<file path="config.mk">
export PLATFORM = ihp-sg13g2
export DESIGN_NAME = bus_arbiter_flat
export DESIGN_NICKNAME = d
export VERILOG_FILES = /design/src/rtl/bus_arbiter_if.sv /design/src/rtl/bus_arbiter.sv /design/src/flat_wrapper.sv
export SDC_FILE = /design/constraint.sdc
export NUM_CORES = 1
export LEC_CHECK = 0
export ABC_AREA = 1
export BUFFER_PORTS_ARGS = -buffer_cell sg13g2_buf_2
export CORE_MARGIN = 17
export CORE_UTILIZATION = 53
export DETAILED_ROUTE_END_ITERATION = 8
export HOLD_SLACK_MARGIN = 0.12
export PLACE_DENSITY = 0.95
export SLEW_MARGIN = 20
export SYNTH_ARGS = -nofsm -noshare
export SYNTH_HDL_FRONTEND = slang
export SYNTH_SLANG_ARGS = --single-unit
</file>
<file path="constraint.sdc">
create_clock -name XCLK -period 3.9 [get_ports XCLK]
set_input_delay 0.39 -clock XCLK [delete_from_list [all_inputs] [get_ports XCLK]]
set_output_delay 0.39 -clock XCLK [all_outputs]
set_load 0.02 [all_outputs]
</file>
<file path="src/rtl/bus_arbiter_if.sv">
// ============================================================================
// Module  : bus_arbiter_if
// Brief   : Requester-side and memory-side signal bundle for bus_arbiter.
// Revision: 1.0 - initial release
// ============================================================================
`default_nettype none

interface bus_arbiter_if #(
  parameter int NREQ = 3,
  parameter int AW   = 32
);
  logic [NREQ-1:0]           REQ_VALID;
  logic [NREQ-1:0]           REQ_WR;
  logic [NREQ-1:0][AW-1:0]   REQ_ADDR;
  logic [NREQ-1:0][31:0]     REQ_WDATA;
  logic [NREQ-1:0][3:0]      REQ_BE;
  logic [NREQ-1:0]           REQ_READY;
  logic [NREQ-1:0]           RSP_VALID;
  logic [31:0]               RSP_RDATA;
  logic                      MEM_EN;
  logic [3:0]                MEM_WE;
  logic [AW-1:0]             MEM_ADDR;
  logic [31:0]               MEM_WDATA;
  logic [31:0]               MEM_RDATA;
  logic [1:0]                GRANT;

  // Arbiter side
  modport slave (
    input  REQ_VALID, REQ_WR, REQ_ADDR, REQ_WDATA, REQ_BE, MEM_RDATA,
    output REQ_READY, RSP_VALID, RSP_RDATA, MEM_EN, MEM_WE, MEM_ADDR,
           MEM_WDATA, GRANT
  );

  // Requester / memory side
  modport master (
    output REQ_VALID, REQ_WR, REQ_ADDR, REQ_WDATA, REQ_BE, MEM_RDATA,
    input  REQ_READY, RSP_VALID, RSP_RDATA, MEM_EN, MEM_WE, MEM_ADDR,
           MEM_WDATA, GRANT
  );
endinterface

`default_nettype wire

</file>
<file path="src/rtl/bus_arbiter.sv">
// ============================================================================
// Module  : bus_arbiter
// Brief   : Round-robin arbiter sharing one single-cycle memory port among
//           NREQ (<= 4) requesters; one transaction every three cycles.
// Revision: 1.0 - initial release
// ============================================================================
`default_nettype none

module bus_arbiter #(
  parameter int NREQ = 3,
  parameter int AW   = 32
) (
  input  wire logic     XCLK,
  input  wire logic     XRES,
  bus_arbiter_if.slave  bus
);

  localparam int c_IW = 2;
  localparam int c_CW = c_IW + 1;

  typedef enum logic [1:0] {
    IDLE  = 2'd0,
    ISSUE = 2'd1,
    WAIT  = 2'd2,
    RESP  = 2'd3
  } state_t;

  state_t            r_state;
  state_t            w_state_nxt;
  logic [c_IW-1:0]   r_ptr;
  logic [c_IW-1:0]   r_win;
  logic              r_wr;
  logic [AW-1:0]     r_addr;
  logic [31:0]       r_wdata;
  logic [3:0]        r_be;
  logic [31:0]       r_rdata;

  logic              w_found;
  logic [c_IW-1:0]   w_pick;
  logic [c_CW-1:0]   w_cand;
  logic              w_latch;
  logic [NREQ-1:0]   w_ready;
  logic [NREQ-1:0]   w_rsp;
  logic              w_mem_en;
  logic [3:0]        w_mem_we;

  // Search from the priority pointer upward, wrapping at NREQ.
  always_comb begin
    w_found = 1'b0;
    w_pick  = '0;
    w_cand  = '0;
    for (int k = 0; k < NREQ; k++) begin
      w_cand = c_CW'(r_ptr) + c_CW'(k);
      if (w_cand >= c_CW'(NREQ))
        w_cand = w_cand - c_CW'(NREQ);
      if (!w_found && bus.REQ_VALID[w_cand[c_IW-1:0]]) begin
        w_found = 1'b1;
        w_pick  = w_cand[c_IW-1:0];
      end
    end
  end

  assign w_latch = w_found && ((r_state == IDLE) || (r_state == RESP));

  always_ff @(posedge XCLK or posedge XRES) begin
    if (XRES)
      r_state <= IDLE;
    else
      r_state <= w_state_nxt;
  end

  always_comb begin
    w_state_nxt = r_state;
    w_ready     = '0;
    w_rsp       = '0;
    w_mem_en    = 1'b0;
    w_mem_we    = 4'b0000;
    case (r_state)
      IDLE: begin
        if (w_found)
          w_state_nxt = ISSUE;
      end
      ISSUE: begin
        w_mem_en       = 1'b1;
        w_mem_we       = r_wr ? r_be : 4'b0000;
        w_ready[r_win] = 1'b1;
        w_state_nxt    = WAIT;
      end
      WAIT: begin
        w_state_nxt = RESP;
      end
      RESP: begin
        w_rsp[r_win] = 1'b1;
        w_state_nxt  = w_found ? ISSUE : IDLE;
      end
      default: w_state_nxt = IDLE;
    endcase
  end

  // Request latch and read-data capture; the latch isolates the in-flight
  // access from requester changes after selection.
  always_ff @(posedge XCLK or posedge XRES) begin
    if (XRES) begin
      r_ptr   <= '0;
      r_win   <= '0;
      r_wr    <= 1'b0;
      r_addr  <= '0;
      r_wdata <= '0;
      r_be    <= '0;
      r_rdata <= '0;
    end else begin
      if (w_latch) begin
        r_win   <= w_pick;
        r_wr    <= bus.REQ_WR[w_pick];
        r_addr  <= bus.REQ_ADDR[w_pick];
        r_wdata <= bus.REQ_WDATA[w_pick];
        r_be    <= bus.REQ_BE[w_pick];
        r_ptr   <= (w_pick == c_IW'(NREQ - 1)) ? '0 : w_pick + 1'b1;
      end
      if ((r_state == WAIT) && !r_wr)
        r_rdata <= bus.MEM_RDATA;
    end
  end

  assign bus.REQ_READY = w_ready;
  assign bus.RSP_VALID = w_rsp;
  assign bus.RSP_RDATA = r_rdata;
  assign bus.MEM_EN    = w_mem_en;
  assign bus.MEM_WE    = w_mem_we;
  assign bus.MEM_ADDR  = r_addr;
  assign bus.MEM_WDATA = r_wdata;
  assign bus.GRANT     = r_win;

endmodule

`default_nettype wire
</file>
<file path="src/flat_wrapper.sv">
// flat-port wrapper written by rule: the top's interface ports become plain ports
module bus_arbiter_flat 
#(
  parameter int NREQ = 3,
  parameter int AW   = 32
)
  (XCLK, XRES, bus_REQ_VALID, bus_REQ_WR, bus_REQ_ADDR, bus_REQ_WDATA, bus_REQ_BE, bus_MEM_RDATA, bus_REQ_READY, bus_RSP_VALID, bus_RSP_RDATA, bus_MEM_EN, bus_MEM_WE, bus_MEM_ADDR, bus_MEM_WDATA, bus_GRANT);
  bus_arbiter_if #(.NREQ(NREQ), .AW(AW)) bus_i ();
  input  wire logic XCLK;
  input  wire logic XRES;
  input wire logic [$bits(bus_i.REQ_VALID)-1:0] bus_REQ_VALID;
  input wire logic [$bits(bus_i.REQ_WR)-1:0] bus_REQ_WR;
  input wire logic [$bits(bus_i.REQ_ADDR)-1:0] bus_REQ_ADDR;
  input wire logic [$bits(bus_i.REQ_WDATA)-1:0] bus_REQ_WDATA;
  input wire logic [$bits(bus_i.REQ_BE)-1:0] bus_REQ_BE;
  input wire logic [$bits(bus_i.MEM_RDATA)-1:0] bus_MEM_RDATA;
  output wire logic [$bits(bus_i.REQ_READY)-1:0] bus_REQ_READY;
  output wire logic [$bits(bus_i.RSP_VALID)-1:0] bus_RSP_VALID;
  output wire logic [$bits(bus_i.RSP_RDATA)-1:0] bus_RSP_RDATA;
  output wire logic [$bits(bus_i.MEM_EN)-1:0] bus_MEM_EN;
  output wire logic [$bits(bus_i.MEM_WE)-1:0] bus_MEM_WE;
  output wire logic [$bits(bus_i.MEM_ADDR)-1:0] bus_MEM_ADDR;
  output wire logic [$bits(bus_i.MEM_WDATA)-1:0] bus_MEM_WDATA;
  output wire logic [$bits(bus_i.GRANT)-1:0] bus_GRANT;
  assign bus_i.REQ_VALID = bus_REQ_VALID;
  assign bus_i.REQ_WR = bus_REQ_WR;
  assign bus_i.REQ_ADDR = bus_REQ_ADDR;
  assign bus_i.REQ_WDATA = bus_REQ_WDATA;
  assign bus_i.REQ_BE = bus_REQ_BE;
  assign bus_i.MEM_RDATA = bus_MEM_RDATA;
  assign bus_REQ_READY = bus_i.REQ_READY;
  assign bus_RSP_VALID = bus_i.RSP_VALID;
  assign bus_RSP_RDATA = bus_i.RSP_RDATA;
  assign bus_MEM_EN = bus_i.MEM_EN;
  assign bus_MEM_WE = bus_i.MEM_WE;
  assign bus_MEM_ADDR = bus_i.MEM_ADDR;
  assign bus_MEM_WDATA = bus_i.MEM_WDATA;
  assign bus_GRANT = bus_i.GRANT;
  bus_arbiter #(.NREQ(NREQ), .AW(AW)) u_core (.XCLK(XCLK), .XRES(XRES), .bus(bus_i));
endmodule
</file>
# [Word-level counts from Yosys, hierarchy flattened]
# Index checks and enable logic that the tools add are counted.
[classes] mux=34 n_addsub=6 eq_ne=5 reduce_logical=10 n_lt_le_gt_ge=9
[ops] op="$bmux 32 s2" count=2
[ops] op="$mux 32" count=2
[ops] op="$mux 2" count=8
[ops] op="$lt 2x3->1 const B" count=5
[ops] op="$mux 4" count=3
[ops] op="$mux 1" count=10
[ops] op="$bmux 1 s2" count=4
[ops] op="$bmux 4 s2" count=1
[ops] op="$pmux 2 s4" count=1
[ops] op="$eq 2x2->1 const B" count=3
[ops] op="$ge 3x2->1 const B" count=2
[ops] op="$mux 3" count=2
[ops] op="$sub 2x2->2 const B" count=3
[ops] op="$logic_and 1x1->1" count=5
[ops] op="$add 2x1->3 const B" count=1
[ops] op="$add 2x2->3 const B" count=1
[ops] op="$logic_not 1->1" count=3
[ops] op="$add 2x1->2 const B" count=1
[ops] op="$demux 1 s2" count=1
[ops] op="$eq 2x1->1 const B" count=1
[ops] op="$ge 2x1->1 const B" count=1
[ops] op="$ge 2x2->1 const B" count=1
[ops] op="$logic_not 2->1" count=1
[ops] op="$ne 2x1->1 const B" count=1
[ops] op="$logic_or 1x1->1" count=1
[totals] out_inout_bits=109 inputBits=244 regBits=107 word_cells=72

# [Depth between registers and ports, before layout]
# Gate-level depths: netlist of run 1.
[depth] ltp_word=13 mapped_depth=16 depth_no_buf=11

# [Least setup slack after synthesis of run 1]
# No wires, ideal clock.
[synth_path] path_kind="input port to flip-flop" from="input port bus_REQ_VALID[2]" to="register u_core.r_wdata[31] (netlist: u_core.bus.MEM_WDATA[31])" stages=14 setup_time_ns=0.119 t_arrival_ns=1.250 n_path_buf=4 path_slack_ns=2.531 required_ns=3.781 cell_sequence="inv_1 nor2_1 nor2_1 nand2_1 nor2_1 nand3_1 buf_4 nand2_2 buf_8 buf_8 buf_16 a21oi_2 nand3_1 nand2_1"
[synth_between] elab_chain_cells=11
[synth_rtl] element="start: declaration" line_no="flat_wrapper.sv:11" text="input wire logic [$bits(bus_i.REQ_VALID)-1:0] bus_REQ_VALID;"
[synth_rtl] element="$bmux 1 s2" line_no="bus_arbiter.sv:56" text="if (!w_found && bus.REQ_VALID[w_cand[c_IW-1:0]]) begin"
[synth_rtl] element="$mux 1 (implied by the code)" line_no="bus_arbiter.sv:56"
[synth_rtl] element="$mux 1" line_no="bus_arbiter.sv:56"
[synth_rtl] element="$logic_not 1->1" line_no="bus_arbiter.sv:56"
[synth_rtl] element="$logic_and 1x1->1" line_no="bus_arbiter.sv:56"
[synth_rtl] element="$mux 1" line_no="bus_arbiter.sv:56"
[synth_rtl] element="$logic_not 1->1" line_no="bus_arbiter.sv:56"
[synth_rtl] element="$logic_and 1x1->1" line_no="bus_arbiter.sv:56"
[synth_rtl] element="$mux 2" line_no="bus_arbiter.sv:56"
[synth_rtl] element="$bmux 32 s2" line_no="bus_arbiter.sv:116" text="r_wdata <= bus.REQ_WDATA[w_pick];"
[synth_rtl] element="$mux 32 (implied by the code)" line_no="bus_arbiter.sv:116"
[synth_rtl] element="end signal: assignment" line_no="bus_arbiter.sv:116"
[synth_rtl] element="end: declaration" line_no="bus_arbiter.sv:34" text="logic [31:0] r_wdata;"
# Parallel ways exist; a longest one is shown, timed or not. The select of a mux whose other input is x is not followed.
# A chain may end at the register's enable or synchronous reset.

# [Worst setup path after layout of run 1]
[layout_path] from="register u_core.r_ptr[1]" to="register u_core.r_addr[10] (netlist: u_core.bus.MEM_ADDR[10])"
[layout_between] elab_chain_cells=13
[layout_rtl] element="start: declaration" line_no="bus_arbiter.sv:30" text="logic [c_IW-1:0] r_ptr;"
[layout_rtl] element="start signal: assignment" line_no="bus_arbiter.sv:118" text="r_ptr <= (w_pick == c_IW'(NREQ - 1)) ? '0 : w_pick + 1'b1;"
[layout_rtl] element="branches (longest 13 deep; another with $add 2x1->3)"
[layout_rtl] element="end signal: assignment" line_no="bus_arbiter.sv:115" text="r_addr <= bus.REQ_ADDR[w_pick];"
[layout_rtl] element="end: declaration" line_no="bus_arbiter.sv:33" text="logic [AW-1:0] r_addr;"
# Parallel ways; which one is timed is not known. The select of a mux whose other input is x is not followed.

==> results.tsv, run 1 <==
stage	metric	value	unit
synth	#FFs+latches synth	106	
sta	final setup margin	1562	ps
drt	DR pass1 iterations	5	
sta	Finish-stage setup viols	0	
sta	max-fanout violation count	1	
place	PortBufs	352	
status	failing checks	fanout limit	
drt	post-route ant nets	0	
power_and_ir_drop	leakage power	514.2	nW
sta	minimum clock period	2338	ps
global_route	largest net degree at the start of global routing	17	
finish	# diodes	0	
drt	Metal3 routed WL	16.01	mm
synth	Mapped Cells	892	
synth	Area contributors post-synth	dfrbpq_1, nand3_1, nand2_1, inv_1, mux2_1	
finish	area of the multi-input gates	0.005093	mm^2
worst_setup_path	CP Capture Type	flip-flop	
synth	Yosys top cell by area	dfrbpq_1	
global_route	vias in the first global route	7312	
power_and_ir_drop	Power Dens Cells	427.7	mW/mm^2
floorplan	row count	39	
clock_network	htree depth	4	
sta	final setup TNS	0	ps
min_path	HP Class	flip-flop to flip-flop	
finish	fin util	0.7202	
synth	top-count cell post-synth	nand2_1	
run	# Max-Cap Violations	0	
clock_network	Post-CTS Hold Fix Bufs	0	
clock_network	clock-pin slew of the registers on the worst-case setup and hold paths	30	ps
floorplan	Starting Density	0.5403	
status	status	complete, but fails checks	
drt	Vias	7507	
worst_setup_path	Setup Crit Path Kind	flip-flop to flip-flop	
clock_network	TritonCTS clock tree	built	
min_path	Hold Startpoint	u_core.bus.MEM_ADDR[22]	
clock_network	Worst-Skew Late Latency	290	ps
global_route	All-Layer GR Usage	0.1397	
place	RePlAce Congestion	0.6230	
synth	Synth cell types	26	
synth	Syn. warnings	1	
floorplan	Die Y	183.8	um
worst_setup_path	arrival time worst endpoint	2510	ps
sta	Worst-Margin Slew	366.8	ps
synth	Synth top area share	0.4367	
synth	sequential area share after synthesis	0.4367	
synth	Syn Area/Cell	13.33	um^2
drt	wire length on Metal4	2.059	mm
sta	fmax	427.7	MHz
power_and_ir_drop	maximum VDD drop	6.525	mV
place	Place WS	1647	ps
clock_network	root buf cell	buf_8	
clock_network	CTS Buffer Depth	2	
finish	Fill cells	998	
clock_network	# resized after CTS	0	
global_route	initial antenna violation count	0	
drt	drt wl/cell	27.86	um
synth	synth cell count leaders	nand2_1, nand3_1, inv_1	
drt	Post-route DRC	0	
global_route	remaining global-route overflow	0	
place	HPWL after DPL	30.49	mm
clock_network	CTS sink cnt	106	
sta	fin. max-slew vios	0	
clock_network	setup bufs post-CTS	0	
floorplan	# IOs	353	
floorplan	Tap Count	0	
sta	unrepaired setup endpoints after global routing	no	
synth	Syn Nets	1136	
finish	Final #Nets	1542	
drt	number of DRC markers in iteration 0	570	
worst_setup_path	Critical Path RT	4070	ps
floorplan	chip width	183.8	um
sta	Post-Route Skew	4.215	ps
worst_setup_path	reg2reg start	u_core.r_ptr[1]	
finish	share of layout cells above drive strength 1	0.2957	
finish	Area Growth Syn to Fin	33.30	%
synth	Post-Syn Area	0.01189	mm^2
worst_setup_path	worst setup path start	u_core.r_ptr[1]	
worst_setup_path	crit path max fanout	8	
floorplan	Die Area	0.03378	mm^2
drt	vias per std cell	5.766	
floorplan	core area	0.02201	mm^2
clock_network	Num CTS Buffers	17	
finish	register area	0.005193	mm^2
global_route	first-pass GRT wire length	53.61	mm
sta	final hold vios	0	
sta	max_slew headroom	0.8537	
drt	final WL	36.27	mm
sta	Period Utilization, post-route	0.5996	
worst_setup_path	startpoint types	flip-flop	
synth	Most used DFF post-synth	dfrbpq_1	
drt	Metal2 wire length	18.12	mm
## cell families (layout without fill, tap and decap cells)
kind of cell,count (synthesis),count (layout),synth area share
AO/OA/AOI/OAI,76,76,0.06287
flip-flops,106,106,0.4367
AND/OR/NAND/NOR,457,457,0.3154
buffers and inverters,220,630,0.1349
XOR/XNOR,1,1,0.001221
multiplexers,32,32,0.04883
## metrics by stage
step	cells	power [mW]	hold WS [ps]	instance area (um^2)
6_report	1302	6.779	292.5	15850
5_1_grt	1302	7.196	264.6	15850
4_1_cts	1302	6.751	273.0	15850
3_5_place_dp	1279	5.783	285.5	15070
3_3_place_gp	1279	5.606	281.4	15070
2_1_floorplan	892	4.812	269.3	11890
## layout by cell type, fill, tap and decap left out, types with 2 or more instances in the layout
master	instances
a21oi_1	63
a21oi_2	10
buf_1	103
buf_16	16
buf_2	352
dfrbpq_1	106
inv_1	155
inv_4	2
mux2_1	32
nand2_1	219
nand2b_1	3
nand3_1	210
nor2_1	9
nor2b_1	4
nor3_1	5
nor4_1	3
o21ai_1	2
## cell type report
class | count | area share
Clock buffer | 17 | 0.04728
Clock inverter | 6 | 0.002061
Inverter | 152 | 0.05301
Multi-Input combinational cell | 566 | 0.3214
Sequential cell | 106 | 0.3276
Timing Repair Buffer | 455 | 0.2487
## worst paths after layout
| path | to | cells after the start | slack [ps] |
|---|---|---|---|
| max in group asynchronous | u_core.bus.RSP_RDATA[14] | 6 | 2520 |
| worst max-delay path | u_core.bus.MEM_ADDR[10] | 14 | 1560 |
| min in group asynchronous | u_core.bus.MEM_ADDR[23] | 2 | 420 |
| worst min-delay path | u_core.bus.MEM_ADDR[22] | 2 | 290 |
| worst max register to register | u_core.bus.MEM_ADDR[10] | 14 | 1560 |
| worst min register to register | u_core.bus.MEM_ADDR[22] | 2 | 290 |
## registers in the layout (all words and copies together) (netlist names)
register	flops
u_core.bus.GRANT	1
u_core.bus.MEM_ADDR	32
u_core.bus.MEM_WDATA	32
u_core.bus.RSP_RDATA	32
u_core.r_be	4
u_core.r_ptr	2
u_core.r_state	2
u_core.r_wr	1
## where the power goes
| group | internal (mW) | total [mW] | switching (mW) |
|---|---|---|---|
| Sequential | 2.33 | 2.55 | 0.213 |
| Combinational | 1.22 | 3.29 | 2.07 |
| Clock | 0.618 | 0.945 | 0.326 |
## layer usage
| metal | share of wire | GRT usage | vias up |
|---|---|---|---|
| Metal1 | - | - | 3727 |
| Metal5 | 0.0025 | 0.001044 | - |
| Metal2 | 0.50 | 0.3479 | 3445 |
| Metal3 | 0.44 | 0.2160 | 329 |
| Metal4 | 0.057 | 0.009567 | 6 |
## worst max-delay path, stage by stage, from the launching register on
cell	delay, ps
dfrbpq_1	220
buf_1	160
inv_4	60
nor2_2	100
nand2_1	120
nand3_1	120
o21ai_1	80
a21oi_1	220
buf_1	230
buf_1	190
buf_1	230
buf_1	220
nand3_1	130
nand3_1	80
nand2_1	70
(Power assumes the default switching activity.)
==> inputs of run 2 (changes only) <==
- CORE_UTILIZATION: 53 -> 49
- PLACE_DENSITY: 0.95 -> 0.94
- clock period: 3.9 -> 2.2 ns (I/O delays scaled with it)
==> results.tsv, run 2 (synthesis gave the netlist of run 1 again) <==
stage	metric	value	unit	change
run	# Max-Cap Violations	0		unchanged
finish	Fill cells	1069		was 998
min_path	WHS Path Cells	2		unchanged
global_route	remaining global-route overflow	0		unchanged
clock_network	root buf cell	buf_8		unchanged
clock_network	htree depth	4		unchanged
power_and_ir_drop	clock power share	0.138		was 0.139
sta	fmax	496.4	MHz	was 427.7 MHz
drt	Vias	8013		was 7,507
sta	unrepaired setup endpoints after global routing	no		unchanged
worst_setup_path	Setup Crit Path Kind	flip-flop to flip-flop		unchanged
power_and_ir_drop	sw frac	0.3898		was 0.3853
floorplan	Die Y	189.8	um	was 183.8 um
power_and_ir_drop	Power Dens Cells	750.8	mW/mm^2	was 427.7 mW/mm^2
finish	register area	0.005193	mm^2	unchanged
power_and_ir_drop	Switch Pwr	4.802	mW	was 2.612 mW
floorplan	core area	0.02344	mm^2	was 0.02201 mm^2
floorplan	chip width	189.8	um	was 183.8 um
worst_setup_path	worst r2r path cells	12		was 14
min_path	Hold Path Sink	u_core.bus.RSP_RDATA[19]		was u_core.bus.MEM_ADDR[22]
global_route	All-Layer GR Usage	0.1449		was 0.1397
clock_network	Post-CTS Hold Fix Bufs	21		was 0
place	Place WS	304.3	ps	was 1647 ps
finish	Final #Nets	1583		was 1,542
power_and_ir_drop	Final Power	12.32	mW	was 6.779 mW
drt	wire length on Metal4	3.691	mm	was 2.059 mm
clock_network	CTS Buffer Depth	2		unchanged
drt	number of DRC markers in iteration 0	682		was 570
drt	final WL	40.33	mm	was 36.27 mm
status	status	complete, but fails checks		unchanged
place	RePlAce Congestion	0.6256		was 0.6230
worst_setup_path	Register-to-Register Setup Slack	190	ps	was 1560 ps
finish	most frequent cells in the layout	buf_2, nand2_1, nand3_1		unchanged
worst_setup_path	crit path max fanout	8		unchanged
worst_setup_path	CP Capture Type	flip-flop		unchanged
power_and_ir_drop	combinational share of power	0.494		was 0.485
clock_network	TritonCTS clock tree	built		unchanged
drt	vias per std cell	5.966		was 5.766
drt	Metal3 routed WL	17.00	mm	was 16.01 mm
clock_network	Num CTS Buffers	17		unchanged
worst_setup_path	arrival time worst endpoint	2190	ps	was 2510 ps
drt	Metal2 wire length	19.62	mm	was 18.12 mm
global_route	vias in the first global route	7691		was 7,312
place	PortBufs	352		unchanged
sta	final setup margin	185.4	ps	was 1562 ps
sta	Post-Route Skew	6.681	ps	was 4.215 ps
global_route	initial antenna violation count	0		unchanged
sta	fin. max-slew vios	0		unchanged
sta	final setup TNS	0	ps	unchanged
status	failing checks	fanout limit		unchanged
global_route	largest net degree at the start of global routing	17		unchanged
floorplan	Starting Density	0.5072		was 0.5403
floorplan	# IOs	353		unchanged
power_and_ir_drop	sequential fraction of design power	0.368		was 0.375
finish	commonest non-fill, non-tap cell in the layout	buf_2		unchanged
global_route	first-pass GRT wire length	58.85	mm	was 53.61 mm
min_path	Hold Startpoint	bus_MEM_RDATA[19]		was u_core.bus.MEM_ADDR[22]
sta	minimum clock period	2015	ps	was 2338 ps
min_path	HP Class	input pin to flip-flop		was flip-flop to flip-flop
drt	Post-route DRC	0		unchanged
power_and_ir_drop	leakage power	578.2	nW	was 514.2 nW
finish	area of the multi-input gates	0.005093	mm^2	unchanged
finish	Area Growth Syn to Fin	38.00	%	was 33.30%
worst_setup_path	R2R Path End	u_core.bus.MEM_WDATA[23]		was u_core.bus.MEM_ADDR[10]
worst_setup_path	startpoint types	flip-flop		unchanged
drt	Highest Signal Layer	Metal5		unchanged
clock_network	setup bufs post-CTS	0		unchanged
worst_setup_path	worst setup path start	u_core.r_ptr[1]		unchanged
floorplan	row count	40		was 39
power_and_ir_drop	Cell Int Power	7.516	mW	was 4.167 mW
sta	final hold vios	0		unchanged
sta	max_slew headroom	0.8750		was 0.8537
sta	Finish-stage setup viols	0		unchanged
sta	Worst-Margin Slew	313.4	ps	was 366.8 ps
floorplan	Die Area	0.03601	mm^2	was 0.03378 mm^2
finish	# diodes	0		unchanged
power_and_ir_drop	maximum VDD drop	18.52	mV	was 6.525 mV
floorplan	Tap Count	0		unchanged
worst_setup_path	reg2reg start	u_core.r_ptr[1]		unchanged
clock_network	Worst-Skew Late Latency	300	ps	was 290 ps
sta	Period Utilization, post-route	0.9157		was 0.5996
worst_setup_path	Critical Path RT	2370	ps	was 4070 ps
sta	max-fanout violation count	1		unchanged
clock_network	clock-pin slew of the registers on the worst-case setup and hold paths	30	ps	about the same
clock_network	CTS sink cnt	106		unchanged
clock_network	# resized after CTS	0		unchanged
drt	DR pass1 iterations	5		unchanged
drt	drt wl/cell	30.03	um	was 27.86 um
drt	post-route ant nets	0		unchanged
place	HPWL after DPL	30.19	mm	was 30.49 mm
finish	share of layout cells above drive strength 1	0.2926		was 0.2957
[run 2: cell count changes in the layout (fill, tap and decap cells not counted)]
cell,change
inv_1,-1
buf_1,+9
dlygate4sd3_1,+25
buf_2,+5
buf_4,+1
buf_8,+1
inv_2,+1
[run 2: per-stage QoR]
stage / utilization / std cells / area, um^2 / hold slack [ps]
finish: 0.6999 / 1343 / 16410 / 145.1
global route: 0.6999 / 1343 / 16410 / 120.6
CTS: 0.6971 / 1339 / 16340 / 120.1
detailed placement: 0.6491 / 1295 / 15220 / 284.4
global placement: 0.6488 / 1294 / 15210 / 281.2
floorplan: - / 892 / 11890 / 269.3
[run 2: power by group through the flow]
| stage | Sequential (mW) | Combinational (mW) | Clock, mW |
|---|---|---|---|
| final | 4.53 | 6.09 | 1.70 |
| after global routing | 4.59 | 6.65 | 1.78 |
| after CTS | 4.50 | 5.97 | 1.69 |
| after detailed placement | 4.51 | 5.85 | 0 |
| after global placement | 4.47 | 5.64 | 0 |
| after floorplan | 4.92 | 3.60 | 0 |
[run 2: area by class of cell]
cell class / instances / area share
clock inverters: 6 / 0.001990
inverters: 152 / 0.05131
clock buffers: 17 / 0.04567
flip-flops and latches: 106 / 0.3165
multi-input cells: 566 / 0.3104
repair buffers: 496 / 0.2741
[run 2: layer usage]
layer,vias to the layer above,track usage
Metal1,3806,-
Metal2,3681,0.3659
Metal3,519,0.2147
Metal4,7,0.01816
Metal5,-,0
[run 2: worst max-delay path by stage]
stage	end	slack (ps)	cells past startpoint
6_report	u_core.bus.MEM_WDATA[23]	190	12
5_1_grt	u_core.bus.MEM_WDATA[23]	50	12
4_1_cts	u_core.bus.MEM_ADDR[28]	270	12
3_5_place_dp	u_core.bus.MEM_ADDR[28]	300	12
3_3_place_gp	u_core.bus.MEM_ADDR[29]	460	12
2_1_floorplan	u_core.bus.GRANT[1]	840	1
[run 2: critical path: stages, from the launching register on]
cell,delay [ps]
dfrbpq_1,250
buf_1,150
xnor2_1,140
nand2_1,60
nand3_1,150
nor2_1,120
nand3_1,190
nand2_2,150
buf_1,210
buf_1,220
a21oi_1,130
nand3_1,70
nand2_1,60
==> inputs of run 3 (changes only) <==
- ABC_AREA: 1 -> default
- CORE_UTILIZATION: 49 -> 47
- GPL_ROUTABILITY_DRIVEN: default -> 1
- PLACE_DENSITY: 0.94 -> 0.93
==> results.tsv, run 3 <==
stage	metric	value	unit	change
status	status	complete, but fails checks		unchanged
status	failing checks	fanout limit		unchanged
synth	Mapped Cells	591		was 892
finish	# diodes	0		unchanged
floorplan	Die Area	0.03385	mm^2	was 0.03601 mm^2
min_path	WHS Path Cells	2		unchanged
clock_network	setup bufs post-CTS	0		unchanged
sta	minimum clock period	1615	ps	was 2015 ps
clock_network	CTS Buffer Depth	2		unchanged
synth	Synth cell types	25		was 26
place	Place WS	596.9	ps	was 304.3 ps
clock_network	Num CTS Buffers	17		unchanged
sta	Period Utilization, post-route	0.7339		was 0.9157
synth	Synth top area share	0.4911		was 0.4367
min_path	Hold Path Sink	u_core.bus.RSP_RDATA[2]		was u_core.bus.RSP_RDATA[19]
power_and_ir_drop	Power Dens Cells	671.4	mW/mm^2	was 750.8 mW/mm^2
sta	final hold vios	0		unchanged
sta	unrepaired setup endpoints after global routing	no		unchanged
clock_network	htree depth	4		unchanged
min_path	HP Class	input pin to flip-flop		unchanged
power_and_ir_drop	leakage power	588.0	nW	was 578.2 nW
global_route	largest net degree at the start of global routing	17		unchanged
worst_setup_path	startpoint types	flip-flop		unchanged
drt	vias per std cell	6.140		was 5.966
synth	sequential area share after synthesis	0.4911		was 0.4367
clock_network	Worst-Skew Late Latency	300	ps	about the same
sta	Worst-Margin Slew	404.7	ps	was 313.4 ps
worst_setup_path	Register-to-Register Setup Slack	590	ps	was 190 ps
clock_network	root buf cell	buf_8		unchanged
worst_setup_path	CP Capture Type	flip-flop		unchanged
sta	fin. max-slew vios	0		unchanged
worst_setup_path	R2R Path End	u_core.bus.MEM_ADDR[3]		was u_core.bus.MEM_WDATA[23]
synth	Post-Syn Area	0.01057	mm^2	was 0.01189 mm^2
finish	commonest non-fill, non-tap cell in the layout	buf_2		unchanged
place	RePlAce Congestion	0.5884		was 0.6256
worst_setup_path	Critical Path RT	2350	ps	was 2370 ps
synth	Syn. warnings	1		unchanged
worst_setup_path	Setup Crit Path Kind	flip-flop to flip-flop		unchanged
power_and_ir_drop	maximum VDD drop	9.788	mV	was 18.52 mV
run	# Max-Cap Violations	0		unchanged
drt	Vias	6355		was 8,013
sta	max-fanout violation count	1		unchanged
floorplan	row count	39		was 40
worst_setup_path	worst r2r path cells	8		was 12
global_route	initial antenna violation count	0		unchanged
global_route	remaining global-route overflow	0		unchanged
clock_network	Post-CTS Hold Fix Bufs	25		was 21
clock_network	CTS sink cnt	106		unchanged
floorplan	core area	0.02201	mm^2	was 0.02344 mm^2
clock_network	# resized after CTS	0		unchanged
floorplan	Starting Density	0.4805		was 0.5072
global_route	All-Layer GR Usage	0.1266		was 0.1449
finish	Area Growth Syn to Fin	38.88	%	was 38.00%
min_path	Hold Startpoint	bus_MEM_RDATA[2]		was bus_MEM_RDATA[19]
drt	Post-route DRC	0		unchanged
floorplan	# IOs	353		unchanged
sta	Post-Route Skew	7.366	ps	was 6.681 ps
drt	post-route ant nets	0		unchanged
synth	synth cell count leaders	o21ai_1, dfrbpq_1, nand2_1		was nand2_1, nand3_1, inv_1
drt	DR pass1 iterations	5		unchanged
sta	Finish-stage setup viols	0		unchanged
worst_setup_path	crit path max fanout	8		unchanged
finish	Final #Nets	1275		was 1,583
floorplan	chip width	184.0	um	was 189.8 um
clock_network	clock-pin slew of the registers on the worst-case setup and hold paths	30	ps	about the same
synth	Yosys top cell by area	dfrbpq_1		unchanged
worst_setup_path	reg2reg start	u_core.r_ptr[1]		unchanged
global_route	first-pass GRT wire length	47.44	mm	was 58.85 mm
sta	final setup margin	585.5	ps	was 185.4 ps
synth	top-count cell post-synth	o21ai_1		was nand2_1
floorplan	Die Y	184.0	um	was 189.8 um
drt	number of DRC markers in iteration 0	557		was 682
synth	Syn Nets	835		was 1,136
sta	max_slew headroom	0.8386		was 0.8750
place	PortBufs	352		unchanged
place	HPWL after DPL	26.35	mm	was 30.19 mm
clock_network	TritonCTS clock tree	built		unchanged
synth	Most used DFF post-synth	dfrbpq_1		unchanged
sta	fmax	619.4	MHz	was 496.4 MHz
synth	Area contributors post-synth	dfrbpq_1, o21ai_1, nand3b_1, mux2_1, nand2_1		was dfrbpq_1, nand3_1, nand2_1, inv_1, mux2_1
worst_setup_path	arrival time worst endpoint	1770	ps	was 2190 ps
floorplan	Tap Count	0		unchanged
synth	#FFs+latches synth	106		unchanged
global_route	vias in the first global route	6104		was 7,691
sta	final setup TNS	0	ps	unchanged
drt	final WL	33.56	mm	was 40.33 mm
finish	most frequent cells in the layout	buf_2, o21ai_1, dfrbpq_1		was buf_2, nand2_1, nand3_1
drt	drt wl/cell	32.43	um	was 30.03 um
synth	Syn Area/Cell	17.89	um^2	was 13.33 um^2
finish	share of layout cells above drive strength 1	0.3739		was 0.2926
[run 3: cell types whose count changed after synthesis, sizes merged, moves of 3 or more]
cell,change
nand2,-143
nor2b,-4
a21oi,-69
nor4,-3
buf,-13
inv,-146
nand3,-207
or2,+3
nand3b,+69
and2,+5
o21ai,+211
[run 3: kinds of logic after synthesis]
kind of cell	count (synthesis)	share of synthesized area
AOI/OAI and AO/OA	219	0.1891
and+or+nand+nor	173	0.1603
DFF	106	0.4911
buffers and inverters	61	0.1047
muxes	32	0.05491
[run 3: critical path: stages (launching register included)]
cell,delay [ps]
dfrbpq_1,240
buf_1,170
a21o_2,150
nand3_1,240
buf_1,210
buf_1,180
nand3b_1,90
o21ai_1,70
o21ai_1,130
[run 3: worst max-delay path by stage]
stage / startpoint / end / cells past startpoint
2_1_floorplan: XRES / u_core.bus.GRANT[1] / 1
3_5_place_dp: u_core.r_ptr[1] / u_core.bus.MEM_ADDR[3] / 8
3_3_place_gp: u_core.r_ptr[1] / u_core.bus.MEM_WDATA[13] / 8
6_report: u_core.r_ptr[1] / u_core.bus.MEM_ADDR[3] / 8
5_1_grt: u_core.r_ptr[1] / u_core.bus.MEM_ADDR[25] / 8
4_1_cts: u_core.r_ptr[1] / u_core.bus.MEM_ADDR[25] / 8
[run 3: where the power goes]
group | internal (mW) | switching, mW | total [mW]
Clock | 1.10 | 0.590 | 1.69
Sequential | 4.01 | 0.358 | 4.37
Combinational | 1.49 | 2.31 | 3.80
Total | 6.60 | 3.26 | 9.86
[run 3: area by class of cell]
type	count	area (um^2)
inverter	6	34.47
fill	1046	7321
multi-input combinational	424	4275
timing repair buffer	476	4402
sequential	106	5193
clock buffer	17	749.3
clock inverter	6	32.66
[run 3: metal layers]
metal | vias up | wire length (um) | part of all wire | track usage
Metal4 | 4 | 1952 | 0.058 | 0.01007
Metal1 | 3053 | - | - | -
Metal5 | - | 39 | 0.0012 | 0
Metal2 | 3002 | 18600 | 0.55 | 0.3389
Metal3 | 296 | 12970 | 0.39 | 0.1770
[run 3: through the flow]
stage | instances | total power, mW | area, um^2 | hold WS [ps] | utilization
finish | 1035 | 9.860 | 14690 | 147.2 | 0.6673
global route | 1035 | 10.33 | 14690 | 122.8 | 0.6673
CTS | 1029 | 9.812 | 14590 | 122.1 | 0.6629
detailed placement | 981 | 8.068 | 13400 | 275.2 | 0.6088
global placement | 981 | 7.925 | 13400 | 271.8 | 0.6088
floorplan | 591 | 6.971 | 10580 | 261.3 | -
